<file path="config.mk">
export PLATFORM = ihp-sg13g2
export DESIGN_NAME = otter_fetch_queue
export DESIGN_NICKNAME = d
export VERILOG_FILES = /design/src/rtl/otter_pkg.sv /design/src/rtl/fetch_fifo.sv /design/src/rtl/otter_fetch_queue.sv
export SDC_FILE = /design/constraint.sdc
export NUM_CORES = 1
export LEC_CHECK = 0
export CORE_ASPECT_RATIO = 0.5
export CORE_UTILIZATION = 49
export DETAILED_ROUTE_END_ITERATION = 10
export DONT_BUFFER_PORTS = 1
export GPL_TIMING_DRIVEN = 0
export MAX_ROUTING_LAYER = Metal4
export PLACE_DENSITY = 0.71
export RECOVER_POWER = 50
export SLEW_MARGIN = 20
export SYNTH_ARGS = -nofsm -noshare
export SYNTH_HDL_FRONTEND = slang
export SYNTH_HIERARCHICAL = 1
export SYNTH_SLANG_ARGS = --single-unit
</file>
<file path="constraint.sdc">
create_clock -name CLK -period 2.7 [get_ports CLK]
set_input_delay 0.54 -clock CLK [delete_from_list [all_inputs] [get_ports CLK]]
set_output_delay 0.54 -clock CLK [all_outputs]
set_load 0.05 [all_outputs]
</file>
<file path="src/rtl/otter_pkg.sv">
// otter_pkg: shared types and constants for the OTTER front end.
//   opcode_t       - RV32I major opcodes (instruction bits [6:0])
//   NOP_INSTR      - addi x0, x0, 0; presented to decode when nothing is valid
//   fetch_state_t  - fetch control states
//   fetch_entry_t  - one buffered fetch: instruction word plus its PC tag
package otter_pkg;

    typedef enum logic [6:0] {
        OpLui    = 7'b0110111,
        OpAuipc  = 7'b0010111,
        OpJal    = 7'b1101111,
        OpJalr   = 7'b1100111,
        OpBranch = 7'b1100011,
        OpLoad   = 7'b0000011,
        OpStore  = 7'b0100011,
        OpImm    = 7'b0010011,
        OpReg    = 7'b0110011,
        OpSystem = 7'b1110011
    } opcode_t;

    localparam logic [31:0] NOP_INSTR = 32'h0000_0013;

    typedef enum logic [1:0] {
        BOOT,
        RUN,
        HALTED
    } fetch_state_t;

    typedef struct packed {
        logic [31:0] ir;
        logic [31:0] pc;
    } fetch_entry_t;

endpackage

</file>
<file path="src/rtl/fetch_fifo.sv">
// fetch_fifo: circular buffer of fetch_entry_t with wrap-around pointers.
//   clk_i, rst_ni  - clock, asynchronous active-low reset
//   clear_i        - drop all entries; overrides push_i and pop_i
//   push_i         - write push_data_i at the tail
//   pop_i          - remove the head (ignored when empty)
//   head_o         - current head entry (meaningful only when count_o != 0)
//   count_o        - occupancy, 0..DEPTH
module fetch_fifo
    import otter_pkg::*;
#(
    parameter int unsigned DEPTH = 4,
    parameter int unsigned CW    = $clog2(DEPTH + 1)
) (
    input  logic          clk_i,
    input  logic          rst_ni,
    input  logic          clear_i,
    input  logic          push_i,
    input  fetch_entry_t  push_data_i,
    input  logic          pop_i,
    output fetch_entry_t  head_o,
    output logic [CW-1:0] count_o
);

    localparam int unsigned AW = $clog2(DEPTH);

    fetch_entry_t  mem_q [DEPTH];
    logic [AW-1:0] wptr_q, wptr_d;
    logic [AW-1:0] rptr_q, rptr_d;
    logic [CW-1:0] count_q, count_d;
    logic          do_push;
    logic          do_pop;

    always_comb begin
        do_push = push_i & ~clear_i;
        do_pop  = pop_i & ~clear_i & (count_q != '0);
        wptr_d  = wptr_q;
        rptr_d  = rptr_q;
        count_d = count_q;
        if (clear_i) begin
            wptr_d  = '0;
            rptr_d  = '0;
            count_d = '0;
        end else begin
            // DEPTH is a power of two, so pointer overflow is the wrap.
            if (do_push) wptr_d = wptr_q + AW'(1);
            if (do_pop)  rptr_d = rptr_q + AW'(1);
            count_d = count_q + CW'(do_push) - CW'(do_pop);
        end
    end

    always_ff @(posedge clk_i or negedge rst_ni) begin
        if (!rst_ni) begin
            wptr_q  <= '0;
            rptr_q  <= '0;
            count_q <= '0;
            for (int i = 0; i < int'(DEPTH); i++) begin
                mem_q[i] <= '0;
            end
        end else begin
            wptr_q  <= wptr_d;
            rptr_q  <= rptr_d;
            count_q <= count_d;
            if (do_push) mem_q[wptr_q] <= push_data_i;
        end
    end

    assign head_o  = mem_q[rptr_q];
    assign count_o = count_q;

    // The upstream credit check must never let a push hit a full buffer.
    a_no_push_when_full : assert property (
        @(posedge clk_i) disable iff (!rst_ni)
        (push_i && !clear_i) |-> (count_q != CW'(DEPTH))
    );

endmodule

</file>
<file path="src/rtl/otter_fetch_queue.sv">
// otter_fetch_queue: OTTER instruction-fetch front end feeding decode.
//   CLK, RST             - clock, asynchronous active-low reset
//   IMEM_RDEN/IMEM_ADDR  - word read request to instruction memory
//   IMEM_DOUT            - read data, returned one cycle after IMEM_RDEN
//   REDIRECT/REDIRECT_PC - execute-stage PC redirect; flushes all stale work
//   HALT                 - stop issuing new fetches; buffered entries still drain
//   DE_READY             - decode takes the head entry this cycle
//   IF_VALID/IF_IR/IF_PC/IF_PC_INC - head entry (NOP/zero when empty)
//   FQ_COUNT             - number of buffered entries
module otter_fetch_queue
    import otter_pkg::*;
#(
    parameter int unsigned DEPTH     = 4,
    parameter logic [31:0] RESET_VEC = 32'h0000_0000,
    parameter int unsigned CW        = $clog2(DEPTH + 1)
) (
    input  logic          CLK,
    input  logic          RST,
    output logic          IMEM_RDEN,
    output logic [13:0]   IMEM_ADDR,
    input  logic [31:0]   IMEM_DOUT,
    input  logic          REDIRECT,
    input  logic [31:0]   REDIRECT_PC,
    input  logic          HALT,
    input  logic          DE_READY,
    output logic          IF_VALID,
    output logic [31:0]   IF_IR,
    output logic [31:0]   IF_PC,
    output logic [31:0]   IF_PC_INC,
    output logic [CW-1:0] FQ_COUNT
);

    fetch_state_t  state_q, state_d;
    logic [31:0]   fetch_pc_q, fetch_pc_d;
    logic          rsp_valid_q, rsp_valid_d;
    logic [31:0]   rsp_pc_q, rsp_pc_d;

    logic [CW-1:0] fifo_count;
    fetch_entry_t  fifo_head;
    fetch_entry_t  push_entry;
    logic          push;
    logic          pop;
    logic          credit_ok;
    logic [CW:0]   occupancy;
    logic          unused_redirect_lsb;

    assign unused_redirect_lsb = ^REDIRECT_PC[1:0];

    // Reserve a slot for the word already in flight so a response always
    // has room; the check uses the pre-pop count.
    assign occupancy = {1'b0, fifo_count} + {{CW{1'b0}}, rsp_valid_q};
    assign credit_ok = occupancy < (CW + 1)'(DEPTH);

    assign IMEM_RDEN = (state_q == RUN) & ~REDIRECT & credit_ok;
    assign IMEM_ADDR = fetch_pc_q[15:2];

    always_comb begin
        state_d = state_q;
        unique case (state_q)
            BOOT:    state_d = RUN;
            RUN:     if (HALT) state_d = HALTED;
            HALTED:  if (!HALT) state_d = RUN;
            default: state_d = BOOT;
        endcase
    end

    always_comb begin
        fetch_pc_d  = fetch_pc_q;
        rsp_valid_d = 1'b0;
        rsp_pc_d    = rsp_pc_q;
        if (REDIRECT) begin
            // Drops the in-flight word along with the buffered entries.
            fetch_pc_d = {REDIRECT_PC[31:2], 2'b00};
        end else if (IMEM_RDEN) begin
            fetch_pc_d  = fetch_pc_q + 32'd4;
            rsp_valid_d = 1'b1;
            rsp_pc_d    = fetch_pc_q;
        end
    end

    always_ff @(posedge CLK or negedge RST) begin
        if (!RST) begin
            state_q     <= BOOT;
            fetch_pc_q  <= RESET_VEC;
            rsp_valid_q <= 1'b0;
            rsp_pc_q    <= '0;
        end else begin
            state_q     <= state_d;
            fetch_pc_q  <= fetch_pc_d;
            rsp_valid_q <= rsp_valid_d;
            rsp_pc_q    <= rsp_pc_d;
        end
    end

    assign push       = rsp_valid_q & ~REDIRECT;
    assign pop        = IF_VALID & DE_READY & ~REDIRECT;
    assign push_entry = '{ir: IMEM_DOUT, pc: rsp_pc_q};

    fetch_fifo #(
        .DEPTH (DEPTH),
        .CW    (CW)
    ) u_fifo (
        .clk_i       (CLK),
        .rst_ni      (RST),
        .clear_i     (REDIRECT),
        .push_i      (push),
        .push_data_i (push_entry),
        .pop_i       (pop),
        .head_o      (fifo_head),
        .count_o     (fifo_count)
    );

    always_comb begin
        IF_VALID  = fifo_count != '0;
        IF_IR     = NOP_INSTR;
        IF_PC     = '0;
        IF_PC_INC = '0;
        if (IF_VALID) begin
            IF_IR     = fifo_head.ir;
            IF_PC     = fifo_head.pc;
            IF_PC_INC = fifo_head.pc + 32'd4;
        end
    end

    assign FQ_COUNT = fifo_count;

endmodule
</file>
<file path="ihp-sg13g2_excerpts/config.mk">
# From ihp-sg13g2/config.mk (excerpt)
# A value set with ?= is a default, which the design's own settings replace.
export DONT_USE_CELLS += \
sg13g2_lgcp_1 \
sg13g2_sighold \
sg13g2_slgcp_1 \
sg13g2_dfrbp_2
export MIN_ROUTING_LAYER    ?= Metal2
export MAX_ROUTING_LAYER    ?= Metal5
</file>
<file path="ihp-sg13g2_excerpts/tech.lef">
# From ihp-sg13g2/lef/sg13g2_tech.lef (excerpt)
LAYER Metal1
  TYPE ROUTING ;
  DIRECTION HORIZONTAL ;
  PITCH 0.42 ;
  WIDTH 0.16 ;
END Metal1
LAYER Metal2
  TYPE ROUTING ;
  DIRECTION VERTICAL ;
  PITCH 0.48 ;
  WIDTH 0.20 ;
END Metal2
LAYER Metal3
  TYPE ROUTING ;
  DIRECTION HORIZONTAL ;
  PITCH 0.42 ;
  WIDTH 0.20 ;
END Metal3
LAYER Metal4
  TYPE ROUTING ;
  DIRECTION VERTICAL ;
  PITCH 0.48 ;
  WIDTH 0.20 ;
END Metal4
LAYER Metal5
  TYPE ROUTING ;
  DIRECTION HORIZONTAL ;
  PITCH 0.42 ;
  WIDTH 0.20 ;
END Metal5
# From ihp-sg13g2/lef/sg13g2_stdcell.lef (excerpt)
SITE CoreSite
  CLASS CORE ;
  SIZE 0.48 BY 3.78 ;
END CoreSite
</file>
<file path="ihp-sg13g2_excerpts/setRC.tcl">
# From ihp-sg13g2/setRC.tcl (excerpt)
# kohm/um and pF/um, for estimates until the routed wires are extracted.
set_layer_rc -layer Metal2 -resistance 2.53519E-03 -capacitance 1.69121E-04
set_layer_rc -layer Metal3 -resistance 1.54329E-03 -capacitance 1.82832E-04
set_layer_rc -layer Metal4 -resistance 6.31424E-04 -capacitance 1.66454E-04
set_layer_rc -layer Metal5 -resistance 6.84051E-04 -capacitance 8.57431E-05
set_wire_rc -signal -resistance 2.07259E-03 -capacitance 1.73072E-04
set_wire_rc -clock -resistance 2.48603E-03 -capacitance 1.44812E-04
</file>
<file path="ihp-sg13g2_excerpts/cells.lib">
/* Parts of the Liberty data used for synthesis and timing (excerpt, values as in the source). It
   holds, for a selection of cell families, the type with the most instances after synthesis (run
   1). Some cells of the worst setup path after synthesis (run 1) are included. Some of that path's
   arcs have their delay table, with only the index points near the path's slews and loads. Of an
   arc's conditions, only those that set its delay on the path are kept. The other tables are
   samples, cut to their first index points. Other cells, attributes and tables are omitted. */
/* ihp-sg13g2/lib/sg13g2_stdcell_typ_1p20V_25C.lib */
library (sg13g2_stdcell_typ_1p20V_25C) {
  delay_model : table_lookup;
  capacitive_load_unit (1,pf);
  leakage_power_unit : "1pW";
  time_unit : "1ns";
  voltage_unit : "1V";
  nom_temperature : 25;
  nom_voltage : 1.2;
  operating_conditions (sg13g2_stdcell_typ_1p20V_25C) {
    process : 1;
    temperature : 25;
    voltage : 1.2;
  }
  lu_table_template (TIMING_DELAY_7x7ds1) {
    variable_1 : input_net_transition;
    variable_2 : total_output_net_capacitance;
  }
  power_lut_template (passive_POWER_7x1ds1) {
    variable_1 : input_transition_time;
  }
  cell (sg13g2_a21oi_1) {
    area : 9.072;
    pin (Y) {
      direction : "output";
      function : "!((A1*A2)+B1)";
      timing () {
        related_pin : "A2";
        timing_sense : negative_unate;
        timing_type : combinational;
        cell_rise (TIMING_DELAY_7x7ds1) {
          index_1 ("0.0186, 0.0966, 0.174");
          index_2 ("0.0234, 0.039, 0.0648");
          values ( \
            "0.186451, 0.276798, 0.42621", \
            "0.219637, 0.310125, 0.459486", \
            "0.247476, 0.338835, 0.488364" \
          );
        }
      }
    }
    pin (A1) {
      direction : "input";
      capacitance : 0.00301392;
      rise_capacitance : 0.00298592;
      fall_capacitance : 0.00304192;
    }
    pin (A2) {
      direction : "input";
      capacitance : 0.00304949;
      rise_capacitance : 0.00309582;
      fall_capacitance : 0.00300316;
    }
    pin (B1) {
      direction : "input";
      capacitance : 0.00287829;
      rise_capacitance : 0.0029488;
      fall_capacitance : 0.00280779;
    }
  }
  cell (sg13g2_buf_4) {
    area : 14.5152;
    pin (X) {
      direction : "output";
      function : "A";
      timing () {
        related_pin : "A";
        timing_sense : positive_unate;
        timing_type : combinational;
        cell_fall (TIMING_DELAY_7x7ds1) {
          index_1 ("0.0186, 0.0966");
          index_2 ("0.001, 0.0936, 0.156");
          values ( \
            "0.0624446, 0.126646, 0.162059", \
            "0.0998451, 0.165055, 0.200625" \
          );
        }
      }
    }
    pin (A) {
      direction : "input";
      capacitance : 0.00370215;
      rise_capacitance : 0.0038592;
      fall_capacitance : 0.00354511;
    }
  }
  cell (sg13g2_dfrbpq_1) {
    area : 48.9888;
    cell_leakage_power : 510.516;
    pin (Q) {
      direction : "output";
      function : "IQ";
      timing () {
        related_pin : "CLK";
        timing_sense : non_unate;
        timing_type : rising_edge;
        cell_rise (TIMING_DELAY_7x7ds1) {
          index_1 ("0.0186, 0.0966");
          index_2 ("0.001, 0.0234");
          values ( \
            "0.156312, 0.221556", \
            "0.193883, 0.259702" \
          );
        }
      }
    }
    pin (CLK) {
      direction : "input";
      capacitance : 0.00276968;
      rise_capacitance : 0.00296935;
      fall_capacitance : 0.00253673;
      internal_power () {
        rise_power (passive_POWER_7x1ds1) {
          index_1 ("0.0186, 0.0966");
          values ( \
            "0.0110468, 0.0106605" \
          );
        }
      }
    }
    pin (D) {
      direction : "input";
      capacitance : 0.00141962;
      rise_capacitance : 0.00140953;
      fall_capacitance : 0.00142972;
    }
    pin (RESET_B) {
      direction : "input";
      capacitance : 0.00508666;
      rise_capacitance : 0.00509659;
      fall_capacitance : 0.00507838;
    }
    ff (IQ,IQN) {
      clear : "RESET_B'";
      clocked_on : "CLK";
      next_state : "D";
    }
  }
  cell (sg13g2_mux2_1) {
    area : 18.144;
    cell_leakage_power : 246.339;
    pin (X) {
      direction : "output";
      function : "(!S*A0)+(S*A1)";
    }
    pin (A0) {
      direction : "input";
      capacitance : 0.00278055;
      rise_capacitance : 0.00282301;
      fall_capacitance : 0.00273808;
    }
    pin (A1) {
      direction : "input";
      capacitance : 0.00288461;
      rise_capacitance : 0.0029269;
      fall_capacitance : 0.00284232;
    }
    pin (S) {
      direction : "input";
      capacitance : 0.00505031;
      rise_capacitance : 0.00509659;
      fall_capacitance : 0.00500403;
    }
  }
  cell (sg13g2_mux4_1) {
    area : 38.1024;
    pin (X) {
      direction : "output";
      function : "(A0*(!S0*!S1))+(A1*(S0*!S1))+(A2*(!S0*S1))+(A3*(S0*S1))";
      timing () {
        related_pin : "S0";
        timing_sense : positive_unate;
        timing_type : combinational;
        when : "(!A2 * A3 * S1)";
        cell_rise (TIMING_DELAY_7x7ds1) {
          index_1 ("0.174, 0.3294");
          index_2 ("0.001, 0.0234");
          values ( \
            "0.187564, 0.270084", \
            "0.230923, 0.317411" \
          );
        }
      }
    }
    pin (A0) {
      direction : "input";
      capacitance : 0.0027824;
      rise_capacitance : 0.00282588;
      fall_capacitance : 0.00273892;
    }
    pin (A1) {
      direction : "input";
      capacitance : 0.00275974;
      rise_capacitance : 0.00280055;
      fall_capacitance : 0.00271894;
    }
    pin (A2) {
      direction : "input";
      capacitance : 0.00278105;
      rise_capacitance : 0.0028228;
      fall_capacitance : 0.0027393;
    }
    pin (A3) {
      direction : "input";
      capacitance : 0.00284281;
      rise_capacitance : 0.00288339;
      fall_capacitance : 0.00280222;
    }
    pin (S0) {
      direction : "input";
      capacitance : 0.00824878;
      rise_capacitance : 0.00983066;
      fall_capacitance : 0.0066669;
    }
    pin (S1) {
      direction : "input";
      capacitance : 0.00501805;
      rise_capacitance : 0.0050733;
      fall_capacitance : 0.0049628;
    }
  }
  cell (sg13g2_nand4_1) {
    area : 10.8864;
    pin (Y) {
      direction : "output";
      function : "!(A*B*C*D)";
      timing () {
        related_pin : "B";
        timing_sense : negative_unate;
        timing_type : combinational;
        cell_fall (TIMING_DELAY_7x7ds1) {
          index_1 ("0.0186, 0.0966, 0.174");
          index_2 ("0.001, 0.0234");
          values ( \
            "0.0712232, 0.249198", \
            "0.0971045, 0.281225", \
            "0.115536, 0.311595" \
          );
        }
      }
    }
    pin (A) {
      direction : "input";
      capacitance : 0.00287103;
      rise_capacitance : 0.00290247;
      fall_capacitance : 0.00283958;
    }
    pin (B) {
      direction : "input";
      capacitance : 0.00301034;
      rise_capacitance : 0.00310698;
      fall_capacitance : 0.00291369;
    }
    pin (C) {
      direction : "input";
      capacitance : 0.00302907;
      rise_capacitance : 0.00313842;
      fall_capacitance : 0.00291972;
    }
    pin (D) {
      direction : "input";
      capacitance : 0.00299934;
      rise_capacitance : 0.00312127;
      fall_capacitance : 0.00287742;
    }
  }
  cell (sg13g2_nor2b_1) {
    area : 9.072;
    cell_leakage_power : 130.258;
    pin (Y) {
      direction : "output";
      function : "!(A+!B_N)";
    }
    pin (A) {
      direction : "input";
      capacitance : 0.00292348;
      rise_capacitance : 0.00299738;
      fall_capacitance : 0.00284958;
    }
    pin (B_N) {
      direction : "input";
      capacitance : 0.00226593;
      rise_capacitance : 0.00229613;
      fall_capacitance : 0.00223574;
    }
  }
  cell (sg13g2_nor3_2) {
    area : 16.3296;
    pin (Y) {
      direction : "output";
      function : "!(A+B+C)";
      timing () {
        related_pin : "B";
        timing_sense : negative_unate;
        timing_type : combinational;
        cell_rise (TIMING_DELAY_7x7ds1) {
          index_1 ("0.174, 0.3294, 0.6408");
          index_2 ("0.001, 0.0468, 0.078");
          values ( \
            "0.103805, 0.324675, 0.46273", \
            "0.121817, 0.374676, 0.516109", \
            "0.144463, 0.459076, 0.61494" \
          );
        }
      }
    }
    pin (A) {
      direction : "input";
      capacitance : 0.00575969;
      rise_capacitance : 0.00569391;
      fall_capacitance : 0.00582547;
    }
    pin (B) {
      direction : "input";
      capacitance : 0.0057518;
      rise_capacitance : 0.00575015;
      fall_capacitance : 0.00575344;
    }
    pin (C) {
      direction : "input";
      capacitance : 0.00557185;
      rise_capacitance : 0.00574315;
      fall_capacitance : 0.00540054;
    }
  }
  cell (sg13g2_or3_1) {
    area : 12.7008;
    pin (X) {
      direction : "output";
      function : "(A+B+C)";
      timing () {
        related_pin : "C";
        timing_sense : positive_unate;
        timing_type : combinational;
        cell_fall (TIMING_DELAY_7x7ds1) {
          index_1 ("0.0186, 0.0966, 0.174");
          index_2 ("0.001, 0.0234");
          values ( \
            "0.11264, 0.18736", \
            "0.141305, 0.216676", \
            "0.164365, 0.241043" \
          );
        }
      }
    }
    pin (A) {
      direction : "input";
      capacitance : 0.00259423;
      rise_capacitance : 0.00260481;
      fall_capacitance : 0.00258366;
    }
    pin (B) {
      direction : "input";
      capacitance : 0.00252763;
      rise_capacitance : 0.00256438;
      fall_capacitance : 0.00249088;
    }
    pin (C) {
      direction : "input";
      capacitance : 0.00240308;
      rise_capacitance : 0.00249939;
      fall_capacitance : 0.00230678;
    }
  }
}
</file>
# [Word-level counts from Yosys, hierarchy flattened]
# Index checks and enable logic that the tools add are counted.
[classes] shift=0 magnitude_cmp=4 reduce_logical=8 n_mux=21 div_mod_pow=0 eq_ne=4 n_mul=0 bitwise=11 add_sub_neg=7
[ops] op="$bwmux 256" n=1
[ops] op="$mux 64" n=3
[ops] op="$mux 32" n=5
[ops] op="$bmux 64 s2" n=1
[ops] op="$demux 64 s2" n=1
[ops] op="$add 32x3->32 const B" n=2
[ops] op="$mux 2" n=6
[ops] op="$and 1x1->1" n=8
[ops] op="$ge 3x3->1 const B" n=2
[ops] op="$not 2->3" n=2
[ops] op="$pmux 2 s3" n=1
[ops] op="$reduce_bool 2->1" n=3
[ops] op="$add 2x1->2 const B" n=2
[ops] op="$add 3x1->4" n=1
[ops] op="$lt 4x3->1 const B" n=1
[ops] op="$ne 2x2->1 const B" n=2
[ops] op="$reduce_and 2->1" n=2
[ops] op="$add 3x1->3" n=1
[ops] op="$lt 3x1->1 const B" n=1
[ops] op="$mux 3" n=1
[ops] op="$reduce_bool 3->1" n=1
[ops] op="$sub 3x1->3" n=1
[ops] op="$eq 2x1->1 const B" n=1
[ops] op="$eq 2x2->1 const B" n=1
[ops] op="other kinds (4)" n=5
[word_totals] output_inout_bits=115 romBits=0 latchBits=0 ramBits=0 input_bits=69 mem_count=0 word_cells=70 ff_bits=330

# [Longest topological paths before layout]
# Gate-level depths: netlist (run 1).
[logic_depth] ltp_word=7 mapped_depth=11 ltp_nobuf=6

# [By module]
# Netlist (run 1), hierarchy kept.
[modules_own_cells] module="fetch_fifo" n_inst=1 cells_per_inst=670 seq_area_each_um2=12884.1 area_per_inst_um2=21540.5
[modules_own_cells] module="otter_fetch_queue" n_inst=1 cells_per_inst=488 seq_area_each_um2=3086.3 area_per_inst_um2=7480.7

# [Least setup slack after synthesis (run 1)]
# OpenSTA, ideal clock, no wires.
[synth_path] path_type="reg2out" from="register u_fifo.rptr_q[0]" to="output IF_PC_INC[29]" n_path_buf=3 required_time_ns=2.160 setup_slack_ns=0.280 arrival_time_ns=1.880 path_stages_with_launch=10 cell_sequence="dfrbpq_1 -> buf_1 -> buf_2 -> mux4_1 -> nand4_1 -> nor3_2 -> nand4_1 -> buf_4 -> or3_1 -> a21oi_1"
[synth_lines] item="start: declaration" line="fetch_fifo.sv:28" rtl="logic [AW-1:0] rptr_q, rptr_d;"
[synth_lines] item="start signal: assignment" line="fetch_fifo.sv:61" rtl="rptr_q <= rptr_d;"
[synth_lines] item="end: declaration" line="otter_fetch_queue.sv:29" rtl="output logic [31:0] IF_PC_INC,"

# [Use of the excerpt's cells after synthesis (run 1)]
[synth_cells_by_type] cell="dfrbpq_1" n=326 total_area_um2=15970.3
[synth_cells_by_type] cell="mux2_1" n=290 total_area_um2=5261.8
[synth_cells_by_type] cell="mux4_1" n=64 total_area_um2=2438.6
[synth_cells_by_type] cell="nor2b_1" n=59 total_area_um2=535.2
[synth_cells_by_type] cell="nand4_1" n=18 total_area_um2=196.0
[synth_cells_by_type] cell="buf_4" n=8 total_area_um2=116.1
[synth_cells_by_type] cell="a21oi_1" n=8 total_area_um2=72.6
[synth_cells_by_type] cell="or3_1" n=7 total_area_um2=88.9
[synth_cells_by_type] cell="nor3_2" n=4 total_area_um2=65.3
[synth_cells_by_type] cell="other types (25)" n=374 total_area_um2=4276.5
[synth_cells_by_type] cell="all cells" n=1158 total_area_um2=29021.3

# [Worst setup path after synthesis (run 1), arc by arc]
# OpenSTA, ideal clock, no wires.
[synth_path_start] path_type="reg2out" launch_clk_at_ns=0.0000
[synth_arcs] cell="dfrbpq_1" arc="CLK -> Q" edge_in_out="rise -> rise" in_slew_ns=0.0000 fanout=1 load_pF=0.0023 cell_delay_ns=0.1511
[synth_arcs] cell="buf_1" arc="A -> X" edge_in_out="rise -> rise" in_slew_ns=0.0221 fanout=3 load_pF=0.0140 cell_delay_ns=0.0894
[synth_arcs] cell="buf_2" arc="A -> X" edge_in_out="rise -> rise" in_slew_ns=0.0666 fanout=10 load_pF=0.0983 cell_delay_ns=0.2219
[synth_arcs] cell="mux4_1" arc="S0 -> X" edge_in_out="rise -> rise" in_slew_ns=0.2082 fanout=4 load_pF=0.0141 cell_delay_ns=0.2460
[synth_arcs] cell="nand4_1" arc="B -> Y" edge_in_out="rise -> fall" in_slew_ns=0.0802 fanout=3 load_pF=0.0139 cell_delay_ns=0.1968
[synth_arcs] cell="nor3_2" arc="B -> Y" edge_in_out="fall -> rise" in_slew_ns=0.1878 fanout=7 load_pF=0.0275 cell_delay_ns=0.2347
[synth_arcs] cell="nand4_1" arc="C -> Y" edge_in_out="rise -> fall" in_slew_ns=0.2157 fanout=1 load_pF=0.0036 cell_delay_ns=0.1521
[synth_arcs] cell="buf_4" arc="A -> X" edge_in_out="fall -> fall" in_slew_ns=0.0941 fanout=8 load_pF=0.0237 cell_delay_ns=0.1146
[synth_arcs] cell="or3_1" arc="C -> X" edge_in_out="fall -> fall" in_slew_ns=0.0352 fanout=1 load_pF=0.0030 cell_delay_ns=0.1254
[synth_arcs] cell="a21oi_1" arc="A2 -> Y" edge_in_out="fall -> rise" in_slew_ns=0.0355 fanout=1 load_pF=0.0500 cell_delay_ns=0.3477
[synth_capture] arrival_time_ns=1.8798 required_time_ns=2.1600 setup_slack_ns=0.2802

==> results by group, run 1 <==
Setup path
  • Critical Path RT: about 2.2 ns
  • Critical path fanouts, max: 8
  • Worst Path Arrival: 2.10 ns
  • Critical path class: flop to output pin
  • CP Launch Type: flop
  • Endpoint type of the worst setup path: output pin

Pwr
  • P_int: 12.6 mW
  • Peak VDD IR: 0.00670 V
  • Clk pwr share: 28.4%
  • Sequential share of power: 54.3%
  • Total power: 15.9 mW
  • PwrDens: 480 nW/um^2
  • Comb pwr share: 17.3%
  • Leakage: 1860 nW
  • Psw: 3.29 mW
  • Switching share of power: 20.7%

Logic synthesis
  • Most used DFF post-synth: dfrbpq_1
  • Count leader, synth: dfrbpq_1
  • Synth warn: 4
  • Sequential fraction of the synthesis area: between 50% and 60%
  • Area contributors post-synth: dfrbpq_1 55%, mux2_1 18%, mux4_1 8.4%
  • Synth area leader: dfrbpq_1
  • Post-synthesis area per instance: 25.1 sq um
  • Synth top area share: 55.0%
  • Commonest cells post-synth: 326 x dfrbpq_1, 290 x mux2_1, 64 x mux4_1, 59 x nor2b_1, 49 x buf_1
  • Flops & latches, synth: ~330
  • Synthesized area: about 29000 sq um
  • Synth Instances: 1158
  • Netlist cell types: 34

CTS
  • CTS tree: built
  • Root Driver: buf_16
  • Cts bufs inserted: 50
  • Clock Latency Late Sink: 0.27 ns
  • H-tree level count: 3
  • Clk sink count: 326
  • CTS clock-pin slew for the worst setup and hold paths: 0.03 ns
  • Maximum clock path buffer count: 3

Cells and area
  • FF+latch area: approximately 16000 sq um
  • Net count, final: 1405
  • Diodes inserted: 0
  • Multi-input gate area: 11500 sq um
  • Non-Filler Instances: 1342
  • Share of layout cells above drive strength 1: approximately 16%
  • P&R area growth vs syn: 14.4%
  • Filler cells: between 2000 and 3000

Place
  • Routability cong.: 0.595
  • PortBufs: 0
  • Post-DP HPWL: 39900 um
  • Dpl cells: 1235

Status
  • Outcome: completed

Timing
  • RSZ-0062 raised after global routing: true
  • Period minus WS final: 2.64 ns
  • Max-slew violations: 0
  • Highest clock rate: 0.378 GHz
  • Clock Skews: 0.00454 ns
  • Worst Max-Slew Pin Slew: 0.602 ns
  • Worst rel slew slack: 76.0%
  • # setup viols final: 0
  • Max-fanout violation count: 0
  • Fin. Hold Viols: 0
  • Crit share post-route: a little over nine tenths

Routing
  • DR iter-0 viols: about 540
  • DRT Wirelength: 55600 um
  • Final ANT Viol Nets: 0
  • Vias per Instance: 7.24
  • WL/cell: between 40 and 50 um
  • Vias: approximately 10000
  • Detailed Routing Iterations Pass 1: 4
  • Number of remaining DRC errors: 0

Floorplanning
  • # rows: 45
  • Core box area: 58500 sq um
  • Die footprint: 78500 sq um
  • Initial Utilization: 49.6%
  • Die Wd: 379 um
  • Height of the chip: 207 um
  • # IOs: 184
  • Tapcells: 0

Global routing
  • Vias in the first global route: 10322
  • First-pass GRT wire length: around 80000 um
  • Busiest grt layer: Metal2
  • Antenna violations before repair: 0
  • GRT Total Usage: 12.5%
  • Metal4 Use GR: 0.526%
  • Global route overflow: 0
  • Largest net degree at the start of global routing: 327
  • Metal3 usage: a little over an eighth
  • Metal2 usage in global routing: between 20% and 30%

Job
  • MaxCap Viol Count: 0

Min path
  • Min-delay worst type: flop to flop
critical path, stage by stage (launching register included):
cell and delay [ns]:
dfrbpq_2 0.20, buf_8 0.09, buf_16 0.08, buf_1 0.09
mux4_1 0.31, and4_2 0.28, buf_8 0.11, nand4_1 0.13
buf_4 0.13, buf_1 0.08, xnor2_1 0.11, nor2_2 0.22
layout by cell type (no fill, tap or decap), types with 2 or more instances in the layout:
master    count
dfrbpq_1    324
mux2_1      290
buf_1       123
buf_16       76
mux4_1       64
nand2_1      46
buf_2        36
o21ai_1      34
nor2b_2      31
buf_8        30
xor2_1       29
nor2b_1      28
xnor2_1      28
nor2_1       22
nor2_2       21
inv_1        18
nand4_1      18
nand3_1      16
nor4_1       14
nor3_1       12
buf_4        12
tielo         8
and2_1        7
and4_1        7
or3_1         7
a21oi_2       5
and3_1        5
nand2b_1      5
or2_1         4
a21oi_1       4
nor3_2        3
or4_1         3
inv_2         2
a21o_1        2
nand3b_1      2
a22oi_1       2
dfrbpq_2      2
sequential cells by signal (all words and copies together) (netlist names):
name            count
fetch_pc_q         30
u_fifo/rptr_q       2
u_fifo/count_o      3
rsp_valid_q         1
rsp_pc_q           30
u_fifo/wptr_q       2
state_q             2
u_fifo/mem_q      256
what timing repair did:
action,CTS,global route
setup buffers,35,19
pin swaps,11,11
hold buffers,0,0
endpoints found under the hold margin,0,0
cloned,0,0
gates resized for setup,86,64
endpoints found under the setup margin,261,246
per-layer routing:
layer / wire, um / vias up
Metal1: - / 4818
Metal2: 30900 / 4702
Metal4: 1580 / 0
Metal3: 23100 / 201
Metal5: 0 / -
kinds of logic after synthesis:
family / after synthesis / share of synthesized area (%)
mux: 354 / 26.5
flops: 326 / 55.0
simple gates: 253 / 8.05
buf+inv: 120 / 5.98
xor+xnor: 57 / 2.85
compound gates: 47 / 1.53
other cells: 1 / 0.0250
power by group through the flow:
stage / registers, mW / clock network, mW / logic [mW]
floorplan: 8.47 / 0 / 2.15
global placement: 8.64 / 0 / 2.46
detailed placement: 8.71 / 0 / 2.54
CTS: 8.67 / 4.56 / 2.70
global route: 8.78 / 4.72 / 2.93
finish: 8.66 / 4.53 / 2.76
path summary, 6_finish.rpt:
path,from,endpoint,slack (ns),depth (start not counted)
worst max-delay path,u_fifo/rptr_q[0],IF_PC_INC[26],0.06,11
min in group asynchronous,RST,fetch_pc_q[23],0.41,0
worst min-delay path,u_fifo/mem_q[179],u_fifo/mem_q[179],0.31,1
worst max register to register,u_fifo/count_o[0],rsp_pc_q[29],0.73,8
max in group asynchronous,RST,u_fifo/mem_q[34],1.84,0
worst min register to register,u_fifo/mem_q[179],u_fifo/mem_q[179],0.31,1
layout make-up:
class | count | area share [%]
flip-flops and latches | 326 | 48.1
multi-input cells | 711 | 34.7
clock buffers | 57 | 7.79
plain buffers | 97 | 5.01
repair buffers | 123 | 3.92
inverters | 19 | 0.317
tie cells | 8 | 0.175
clock inverters | 1 | 0.0219
metrics by stage:
| step | area (sq um) | TNS (ns) | hold slack, ns | util, % | setup WS, ns |
|---|---|---|---|---|---|
| after floorplan | 29100 | 0 | 0.278 | - | 0.280 |
| after global placement | 29100 | -1.33 | 0.293 | 49.7 | -0.136 |
| after detailed placement | 29600 | -122.07 | 0.302 | 50.6 | -0.628 |
| after CTS | 32800 | -0.299 | 0.294 | 56.1 | -0.0628 |
| after global routing | 33200 | -0.403 | 0.298 | 56.8 | -0.0973 |
| final | 33200 | 0 | 0.314 | 56.8 | 0.0579 |
No activity file was read; power rests on OpenSTA's default activity.
==> run 2: changes to the inputs <==
Settings changed: CORE_MARGIN set to 22, SYNTH_HIERARCHICAL 1 to not set.
==> run 2 against run 1 <==
Net effect: clock power decreased by 12%; sequential cell count decreased by 8; clock skew increased by 0.0011 ns; routed wire length decreased by 3.6%; non-clock buffer count decreased by 32; via count decreased by 4.2%; global-route usage decreased by 0.68 points; sequential power increased by 7.4%; count of clock-buffer cells in the layout decreased by 8; critical path depth unchanged; synthesized cell count decreased by 2.8%; core utilization decreased by 1.5 points; largest power group unchanged; highest routed layer unchanged.
==> results by group, run 2 <==
Floorplanning
  • Initial Utilization: 49.3% (was 49.6%)
  • # rows: 44 (was 45)
  • Die footprint: 79900 sq um (was 78500 sq um)
  • Tapcells: 0 (unchanged)
  • # IOs: 184 (unchanged)
  • Height of the chip: 211 um (was 207 um)
  • Core box area: 55600 sq um (was 58500 sq um)
  • Die Wd: 378 um (was 379 um)

Cells and area
  • Most frequent cells in the layout: 314 x dfrbpq_1, 275 x mux2_1, 151 x buf_1 (was 324 x dfrbpq_1, 290 x mux2_1, 123 x buf_1)
  • Non-Filler Instances: 1271 (was 1342)
  • Diodes inserted: 0 (unchanged)
  • Top flop regs: u_fifo.mem_q: 248 flops, fetch_pc_q: 30 flops, rsp_pc_q: 30 flops (was u_fifo/mem_q: 256 flops, fetch_pc_q: 30 flops, rsp_pc_q: 30 flops)
  • Share of layout cells above drive strength 1: 10.5% (was 16.4%)
  • Biggest register: u_fifo.mem_q (was u_fifo/mem_q)
  • Net count, final: 1341 (was 1405)
  • Multi-input gate area: 11000 sq um (was 11500 sq um)
  • Most common cell after layout, fill and taps aside: dfrbpq_1 (unchanged)
  • P&R area growth vs syn: 12.1% (was 14.4%)
  • FF+latch area: 15600 sq um (was 16000 sq um)
  • Filler cells: 2656 (was 2796)
  • Max reg flops: 248 (was 256)

Routing
  • Vias per Instance: 7.32 (was 7.24)
  • Vias: 9310 (was 9721)
  • WL/cell: 42.1 um (was 41.4 um)
  • DRT Wirelength: 53600 um (was 55600 um)
  • Number of remaining DRC errors: 0 (unchanged)
  • Final ANT Viol Nets: 0 (unchanged)
  • DR iter-0 viols: 491 (was 541)
  • Detailed Routing Iterations Pass 1: 5 (was 4)

Global routing
  • Antenna violations before repair: 0 (unchanged)
  • First-pass GRT wire length: 79400 um (was 82300 um)
  • Global route overflow: 0 (unchanged)
  • GRT Total Usage: 11.9% (was 12.5%)
  • Largest net degree at the start of global routing: 319 (was 327)
  • Vias in the first global route: 9875 (was 10322)

Logic synthesis
  • Synth warn: 1 (was 4)
  • Simple-gate share of the synthesized area: 7.97% (was 8.05%)
  • Area contributors post-synth: dfrbpq_1 57%, mux2_1 18%, mux4_1 8.6% (was dfrbpq_1 55%, mux2_1 18%, mux4_1 8.4%)
  • Mux contribution to synthesized area: 26.8% (was 26.5%)
  • Netlist cell types: 30 (was 34)
  • Post-synthesis compound-gate area fraction: 1.98% (was 1.53%)
  • Largest family of logic cells by synthesized area: multiplexers (unchanged)
  • Count leader, synth: dfrbpq_1 (unchanged)
  • Synthesized area: 27400 sq um (was 29000 sq um)
  • Synth top area share: 56.9% (was 55.0%)
  • Commonest cells post-synth: 318 x dfrbpq_1, 275 x mux2_1, 86 x buf_1, 66 x and2_1, 62 x mux4_1 (was 326 x dfrbpq_1, 290 x mux2_1, 64 x mux4_1, 59 x nor2b_1, 49 x buf_1)
  • Post-synthesis area per instance: 24.3 sq um (was 25.1 sq um)
  • Synth area leader: dfrbpq_1 (unchanged)
  • Most used DFF post-synth: dfrbpq_1 (unchanged)
  • Sequential fraction of the synthesis area: 56.9% (was 55.0%)
  • Synth Instances: 1126 (was 1158)
  • Flops & latches, synth: 318 (was 326)
  • XOR/XNOR Fraction of Synth Area: 2.92% (was 2.85%)

Setup path
  • Worst Path Arrival: 2.05 ns (was 2.10 ns)
  • R2R setup slack: 0.63 ns (was 0.73 ns)
  • Endpoint type of the worst setup path: output pin (unchanged)
  • Critical Path RT: 2.16 ns (about the same)
  • FF-to-FF Start: u_fifo.count_o[1] (was u_fifo/count_o[0])
  • Cell count of the worst reg-to-reg path: 9 (was 8)
  • CP Launch Type: flop (unchanged)
  • Critical path fanouts, max: 5 (was 8)
  • Critical path class: flop to output pin (unchanged)
  • Reg2reg end: rsp_pc_q[19] (was rsp_pc_q[29])

Min path
  • Min-delay worst type: flop to flop (unchanged)
  • WHS Endpoint: fetch_pc_q[31] (was u_fifo/mem_q[179])
  • Min-Delay Path Depth: 1 (unchanged)
  • Hold path startpoint: fetch_pc_q[31] (was u_fifo/mem_q[179])

Timing
  • Highest clock rate: 0.386 GHz (was 0.378 GHz)
  • TNS Setup: 0 ns (unchanged)
  • Period minus WS final: 2.59 ns (was 2.64 ns)
  • RSZ-0062 raised after global routing: true (unchanged)
  • Clock Skews: 0.00563 ns (was 0.00454 ns)
  • Worst Max-Slew Pin Slew: 0.476 ns (was 0.602 ns)
  • Max-fanout violation count: 0 (unchanged)
  • Worst rel slew slack: 81.0% (was 76.0%)
  • Fin. Hold Viols: 0 (unchanged)
  • Crit share post-route: 96.0% (was 97.9%)
  • Max-slew violations: 0 (unchanged)
  • # setup viols final: 0 (unchanged)

CTS
  • CTS clock-pin slew for the worst setup and hold paths: 0.02 ns (was 0.03 ns)
  • CTS tree: built (unchanged)
  • Cts hold-fix bufs: 0 (unchanged)
  • Cts bufs inserted: 49 (was 50)
  • Clk sink count: 318 (was 326)
  • Clock Latency Late Sink: 0.26 ns (was 0.27 ns)
  • Root Driver: buf_16 (unchanged)
  • Maximum clock path buffer count: 3 (unchanged)
  • H-tree level count: 3 (unchanged)

Pwr
  • Leakage: 1800 nW (was 1860 nW)
  • PwrDens: 557 nW/um^2 (was 480 nW/um^2)
  • Peak VDD IR: 0.0115 V (was 0.00670 V)
  • Total power: 17.1 mW (was 15.9 mW)

Status
  • Outcome: completed (unchanged)

Place
  • PortBufs: 0 (unchanged)
  • Dpl cells: 1190 (was 1235)
  • Post-DP HPWL: 39600 um (was 39900 um)
  • Routability cong.: 0.585 (was 0.595)

Job
  • MaxCap Viol Count: 0 (unchanged)
==> run 2: cell count changes in the layout (fill, tap and decap cells not counted), sizes merged, moves of 9 or more <==
cell   change
nor3       -9
and2      +59
xor2      +16
nor2b     -53
buf       -40
mux2      -15
xnor2     -18
nand2      +9
nand3     +13
==> run 2: cell type report <==
class | count | share of cell area, %
Buffer | 95 | 2.70
Clock buffer | 49 | 7.24
Clock inverter | 1 | 0.0236
Inverter | 15 | 0.272
Multi-Input combinational cell | 696 | 35.8
Sequential cell | 318 | 50.8
Tie cell | 4 | 0.0946
Timing Repair Buffer | 93 | 3.11
==> run 2: critical path, cell delays in order, from the launching register on <==
cell and delay (ns):
dfrbpq_2 0.21, buf_4 0.09, mux4_1 0.27, nand4_1 0.16, buf_4 0.13, nor4_2 0.13
buf_2 0.15, buf_8 0.10, buf_1 0.07, nand4_1 0.12, xor2_1 0.13, nor2_2 0.22
==> run 2: cell families (layout without fill, tap and decap cells) <==
kind of cell	Yosys count	count (layout)
compound gates	57	57
xor+xnor	55	55
buf+inv	111	253
flops	318	318
mux	337	337
other cells	1	4
simple gates	247	247
==> run 2: metrics by stage <==
stage	util, %	cell area, sq um	worst slack, ns	hold WS, ns
3_3_place_gp	49.3	27400	0.0885	0.287
4_1_cts	54.9	30500	0.00313	0.296
6_report	55.3	30700	0.109	0.299
3_5_place_dp	50.1	27800	-0.985	0.288
5_1_grt	55.3	30700	-0.0762	0.318
2_1_floorplan	-	27400	0.505	0.267
==> run 2: power breakdown <==
group | switching, mW | internal, mW
Sequential | 0.711 | 8.59
Combinational | 1.92 | 1.88
Clock | 1.35 | 2.64
Total | 3.98 | 13.1
==> run 2: how the worst max path moves through the flow <==
stage                           startpoint             to  slack [ns]  cells after the start
final                     u_fifo.rptr_q[0]  IF_PC_INC[28]        0.11                     11
after global routing      u_fifo.rptr_q[0]  IF_PC_INC[31]       -0.08                     11
after CTS                 u_fifo.rptr_q[0]  IF_PC_INC[24]       0.003                     13
after detailed placement  u_fifo.rptr_q[0]  IF_PC_INC[23]       -0.98                     12
after global placement    u_fifo.rptr_q[0]  IF_PC_INC[30]        0.09                      9
after floorplan           u_fifo.rptr_q[0]  IF_PC_INC[30]        0.51                      9
==> run 2: layer usage <==
metal / track usage, % / routed length [um]
Metal4: 0.0587 / 1300
Metal2: 22.7 / 30800
Metal5: - / 0
Metal3: 12.6 / 21500
==> run 2: timing repair <==
item                                    in CTS  in global routing
resized for setup                           77                 14
setup buffers                               18                 12
pin swaps                                    7                 11
endpoints found under the setup margin      80                 38
==> run 3: changes to the inputs <==
Settings changed: ABC_AREA set to 1, CORE_MARGIN 22 to 20.
==> run 3 against run 2 <==
Net effect: the flow now finishes with violations (capacitance limit, fanout limit, setup timing); sequential share of layout area decreased by 5.4 points; via count rose by 55%; clock power is 2% higher; global-route usage is 3.9 points higher; maximum frequency down 20%; core utilization grew 5.6 points; area after synthesis rose by 3.4%; combinational power grew 61%; worst setup slack lost 0.65 ns; worst hold slack worse by 0.014 ns; critical path depth increased by 8.
==> results by group, run 3 <==
CTS
  • Root Driver: buf_16 (unchanged)
  • H-tree level count: 3 (unchanged)
  • Cts bufs inserted: 49 (unchanged)
  • CTS clock-pin slew for the worst setup and hold paths: 0.03 ns (was 0.02 ns)
  • Clock Latency Late Sink: 0.27 ns (was 0.26 ns)
  • CTS tree: built (unchanged)
  • Clk sink count: 318 (unchanged)
  • Maximum clock path buffer count: 3 (unchanged)

Global routing
  • Largest net degree at the start of global routing: 319 (unchanged)
  • GRT Total Usage: 15.8% (was 11.9%)
  • Vias in the first global route: 14020 (was 9875)
  • First-pass GRT wire length: 106000 um (was 79400 um)
  • Antenna violations before repair: 0 (unchanged)
  • Global route overflow: 0 (unchanged)

Status
  • Outcome: finished, violations left (was completed)
  • Violated checks: capacitance limit, fanout limit, setup timing

Logic synthesis
  • Sequential fraction of the synthesis area: 55.0% (was 56.9%)
  • Synth warn: 1 (unchanged)
  • Commonest cells post-synth: 395 x nand2_1, 358 x o21ai_1, 318 x dfrbpq_1, 174 x inv_1, 132 x buf_1 (was 318 x dfrbpq_1, 275 x mux2_1, 86 x buf_1, 66 x and2_1, 62 x mux4_1)
  • Synth top area share: 55.0% (was 56.9%)
  • Most used DFF post-synth: dfrbpq_1 (unchanged)
  • Synthesized area: 28300 sq um (was 27400 sq um)
  • Netlist cell types: 30 (unchanged)
  • Area contributors post-synth: dfrbpq_1 55%, o21ai_1 11%, nand2_1 10% (was dfrbpq_1 57%, mux2_1 18%, mux4_1 8.6%)
  • Synth Instances: 1871 (was 1126)
  • Count leader, synth: nand2_1 (was dfrbpq_1)
  • Synth area leader: dfrbpq_1 (unchanged)
  • Flops & latches, synth: 318 (unchanged)
  • Post-synthesis area per instance: 15.1 sq um (was 24.3 sq um)

Timing
  • # setup viols final: 66 (was 0)
  • Max-slew violations: 0 (unchanged)
  • Fin. Hold Viols: 0 (unchanged)
  • Crit share post-route: 120% (was 96.0%)
  • Worst rel slew slack: 10.5% (was 81.0%)
  • RSZ-0062 raised after global routing: true (unchanged)
  • Highest clock rate: 0.309 GHz (was 0.386 GHz)
  • Period minus WS final: 3.24 ns (was 2.59 ns)
  • TNS Setup: -16.71 ns (was 0 ns)
  • Clock Skews: 0.00437 ns (was 0.00563 ns)
  • Setup WS post-layout: -0.541 ns (was 0.109 ns)
  • Worst Max-Slew Pin Slew: 2.24 ns (was 0.476 ns)
  • Max-fanout violation count: 1 (was 0)

Setup path
  • Critical path fanouts, max: 5 (unchanged)
  • Worst Path Arrival: 2.70 ns (was 2.05 ns)
  • Critical path class: flop to output pin (unchanged)
  • Endpoint type of the worst setup path: output pin (unchanged)
  • CP Launch Type: flop (unchanged)
  • Critical Path RT: 2.16 ns (about the same)

Floorplanning
  • # rows: 44 (unchanged)
  • # IOs: 184 (unchanged)
  • Die Wd: 380 um (was 378 um)
  • Height of the chip: 210 um (was 211 um)
  • Initial Utilization: 50.2% (was 49.3%)
  • Tapcells: 0 (unchanged)
  • Die footprint: 79800 sq um (was 79900 sq um)
  • Core box area: 56400 sq um (was 55600 sq um)

Cells and area
  • Biggest register: u_fifo.mem_q (unchanged)
  • Filler cells: 2829 (was 2656)
  • Max reg flops: 248 (unchanged)
  • Core Util, Final: 60.9% (was 55.3%)
  • Top flop regs: u_fifo.mem_q: 248 flops, fetch_pc_q: 30 flops, rsp_pc_q: 30 flops (unchanged)
  • Diodes inserted: 0 (unchanged)
  • Most frequent cells in the layout: 373 x nand2_1, 358 x o21ai_1, 316 x dfrbpq_1 (was 314 x dfrbpq_1, 275 x mux2_1, 151 x buf_1)
  • P&R area growth vs syn: 21.4% (was 12.1%)
  • Share of layout cells above drive strength 1: 13.6% (was 10.5%)
  • Net count, final: 2217 (was 1341)
  • Most common cell after layout, fill and taps aside: nand2_1 (was dfrbpq_1)

Pwr
  • Sequential share of power: 45.9% (was 54.4%)
  • Psw: 5.96 mW (was 3.98 mW)
  • PwrDens: 549 nW/um^2 (was 557 nW/um^2)
  • Leakage: 1640 nW (was 1800 nW)
  • Peak VDD IR: 0.00854 V (was 0.0115 V)
  • Clk pwr share: 21.5% (was 23.4%)
  • P_int: 12.9 mW (was 13.1 mW)
  • Total power: 18.9 mW (was 17.1 mW)
  • Switching share of power: 31.6% (was 23.3%)
  • Comb pwr share: 32.5% (was 22.2%)

Routing
  • WL/cell: 34.0 um (was 42.1 um)
  • DR iter-0 viols: 1143 (was 491)
  • Final ANT Viol Nets: 0 (unchanged)
  • Vias per Instance: 6.72 (was 7.32)
  • Wire length on Metal2: 38100 um (was 30800 um)
  • Number of remaining DRC errors: 0 (unchanged)
  • Vias: 14424 (was 9310)
  • DRT Wirelength: 72900 um (was 53600 um)
  • Metal4 WL post-DR: 4970 um (was 1300 um)
  • Metal3 WL: 29800 um (was 21500 um)
  • Detailed Routing Iterations Pass 1: 5 (unchanged)

Job
  • MaxCap Viol Count: 1 (was 0)

Place
  • PortBufs: 0 (unchanged)
  • Routability cong.: 0.605 (was 0.585)
  • Post-DP HPWL: 50400 um (was 39600 um)

Min path
  • Min-delay worst type: flop to flop (unchanged)
run 3: changes by cell type after synthesis, sizes merged, moves of 63 or more:
cell	before	now
a21oi	8	123
and2	66	3
inv	15	177
mux2	275	0
nand2	56	407
o21ai	38	358
run 3: critical path, cell delays in order, from the launching register on:
cell,delay [ns]
dfrbpq_2,0.22
buf_8,0.09
buf_8,0.07
nand2_2,0.04
nand3_1,0.06
nand2_2,0.08
nor2_2,0.09
nand4_1,0.20
nor3_2,0.15
nand4_1,0.13
buf_4,0.13
nor3_2,0.10
nand4_1,0.18
nor3_2,0.13
nand3_1,0.09
buf_2,0.12
buf_2,0.09
nor3_2,0.13
nand3_1,0.12
a21oi_2,0.24
run 3: cells by family after synthesis:
group	count (synthesis)	synth area share (%)
and+or+nand+nor	691	19.6
other	1	0.0256
xor gates and xnor gates	16	0.820
buffers and inverters	324	7.47
DFF	318	55.0
AOI/OAI and AO/OA	521	17.0
run 3: final timing paths:
path	startpoint	to	slack, ns	cells past startpoint
max	u_fifo.rptr_q[0]	IF_PC_INC[30]	-0.54	19
min	u_fifo.mem_q[172]	u_fifo.mem_q[172]	0.28	2
max reg2reg	fetch_pc_q[3]	fetch_pc_q[30]	0.30	22
min reg2reg	u_fifo.mem_q[172]	u_fifo.mem_q[172]	0.28	2
max in group asynchronous	RST	fetch_pc_q[6]	0.20	1
min in group asynchronous	RST	u_fifo.mem_q[242]	0.37	0
run 3: area by class of cell:
class	count	area (sq um)	share of cell area, %
clock buffer	49	2220	6.47
timing repair buffer	224	2680	7.81
sequential	318	15600	45.3
tie	4	29.0	0.0845
multi-input combinational	1228	11100	32.3
clock inverter	1	7.26	0.0211
buffer	146	1730	5.04
inverter	177	991	2.88
run 3: timing repair:
item,CTS,global route
endpoints found under the setup margin,89,79
setup buffers,86,66
gates resized for setup,265,56
pin swaps,88,58
cloned,0,0
hold buffers,0,0
endpoints found under the hold margin,0,0
run 3: per-stage QoR:
stage,cells,hold slack (ns),area (sq um),setup slack (ns)
after detailed placement,1992,0.279,29200,-1.87
after floorplan,1874,0.261,28400,-0.0639
final,2147,0.285,34400,-0.541
after global placement,1874,0.274,28400,-0.647
after CTS,2122,0.286,33800,-0.485
after global routing,2147,0.298,34400,-0.720
run 3: power by group through the flow:
stage,sequential (mW),clock [mW],combinational [mW]
final,8.67,4.07,6.13
after global routing,8.78,4.23,6.60
after CTS,8.64,4.05,5.68
after detailed placement,8.68,0,4.78
after global placement,8.65,0,4.46
after floorplan,8.52,0,3.55
run 3: metal layers:
layer   vias to the layer above  track usage, %  share of wire, %
Metal1                     6905               -                 -
Metal2                     6881            29.5                52
Metal3                      638            16.9                41
Metal4                        0           0.754               6.8
Metal5                        -               -                 0
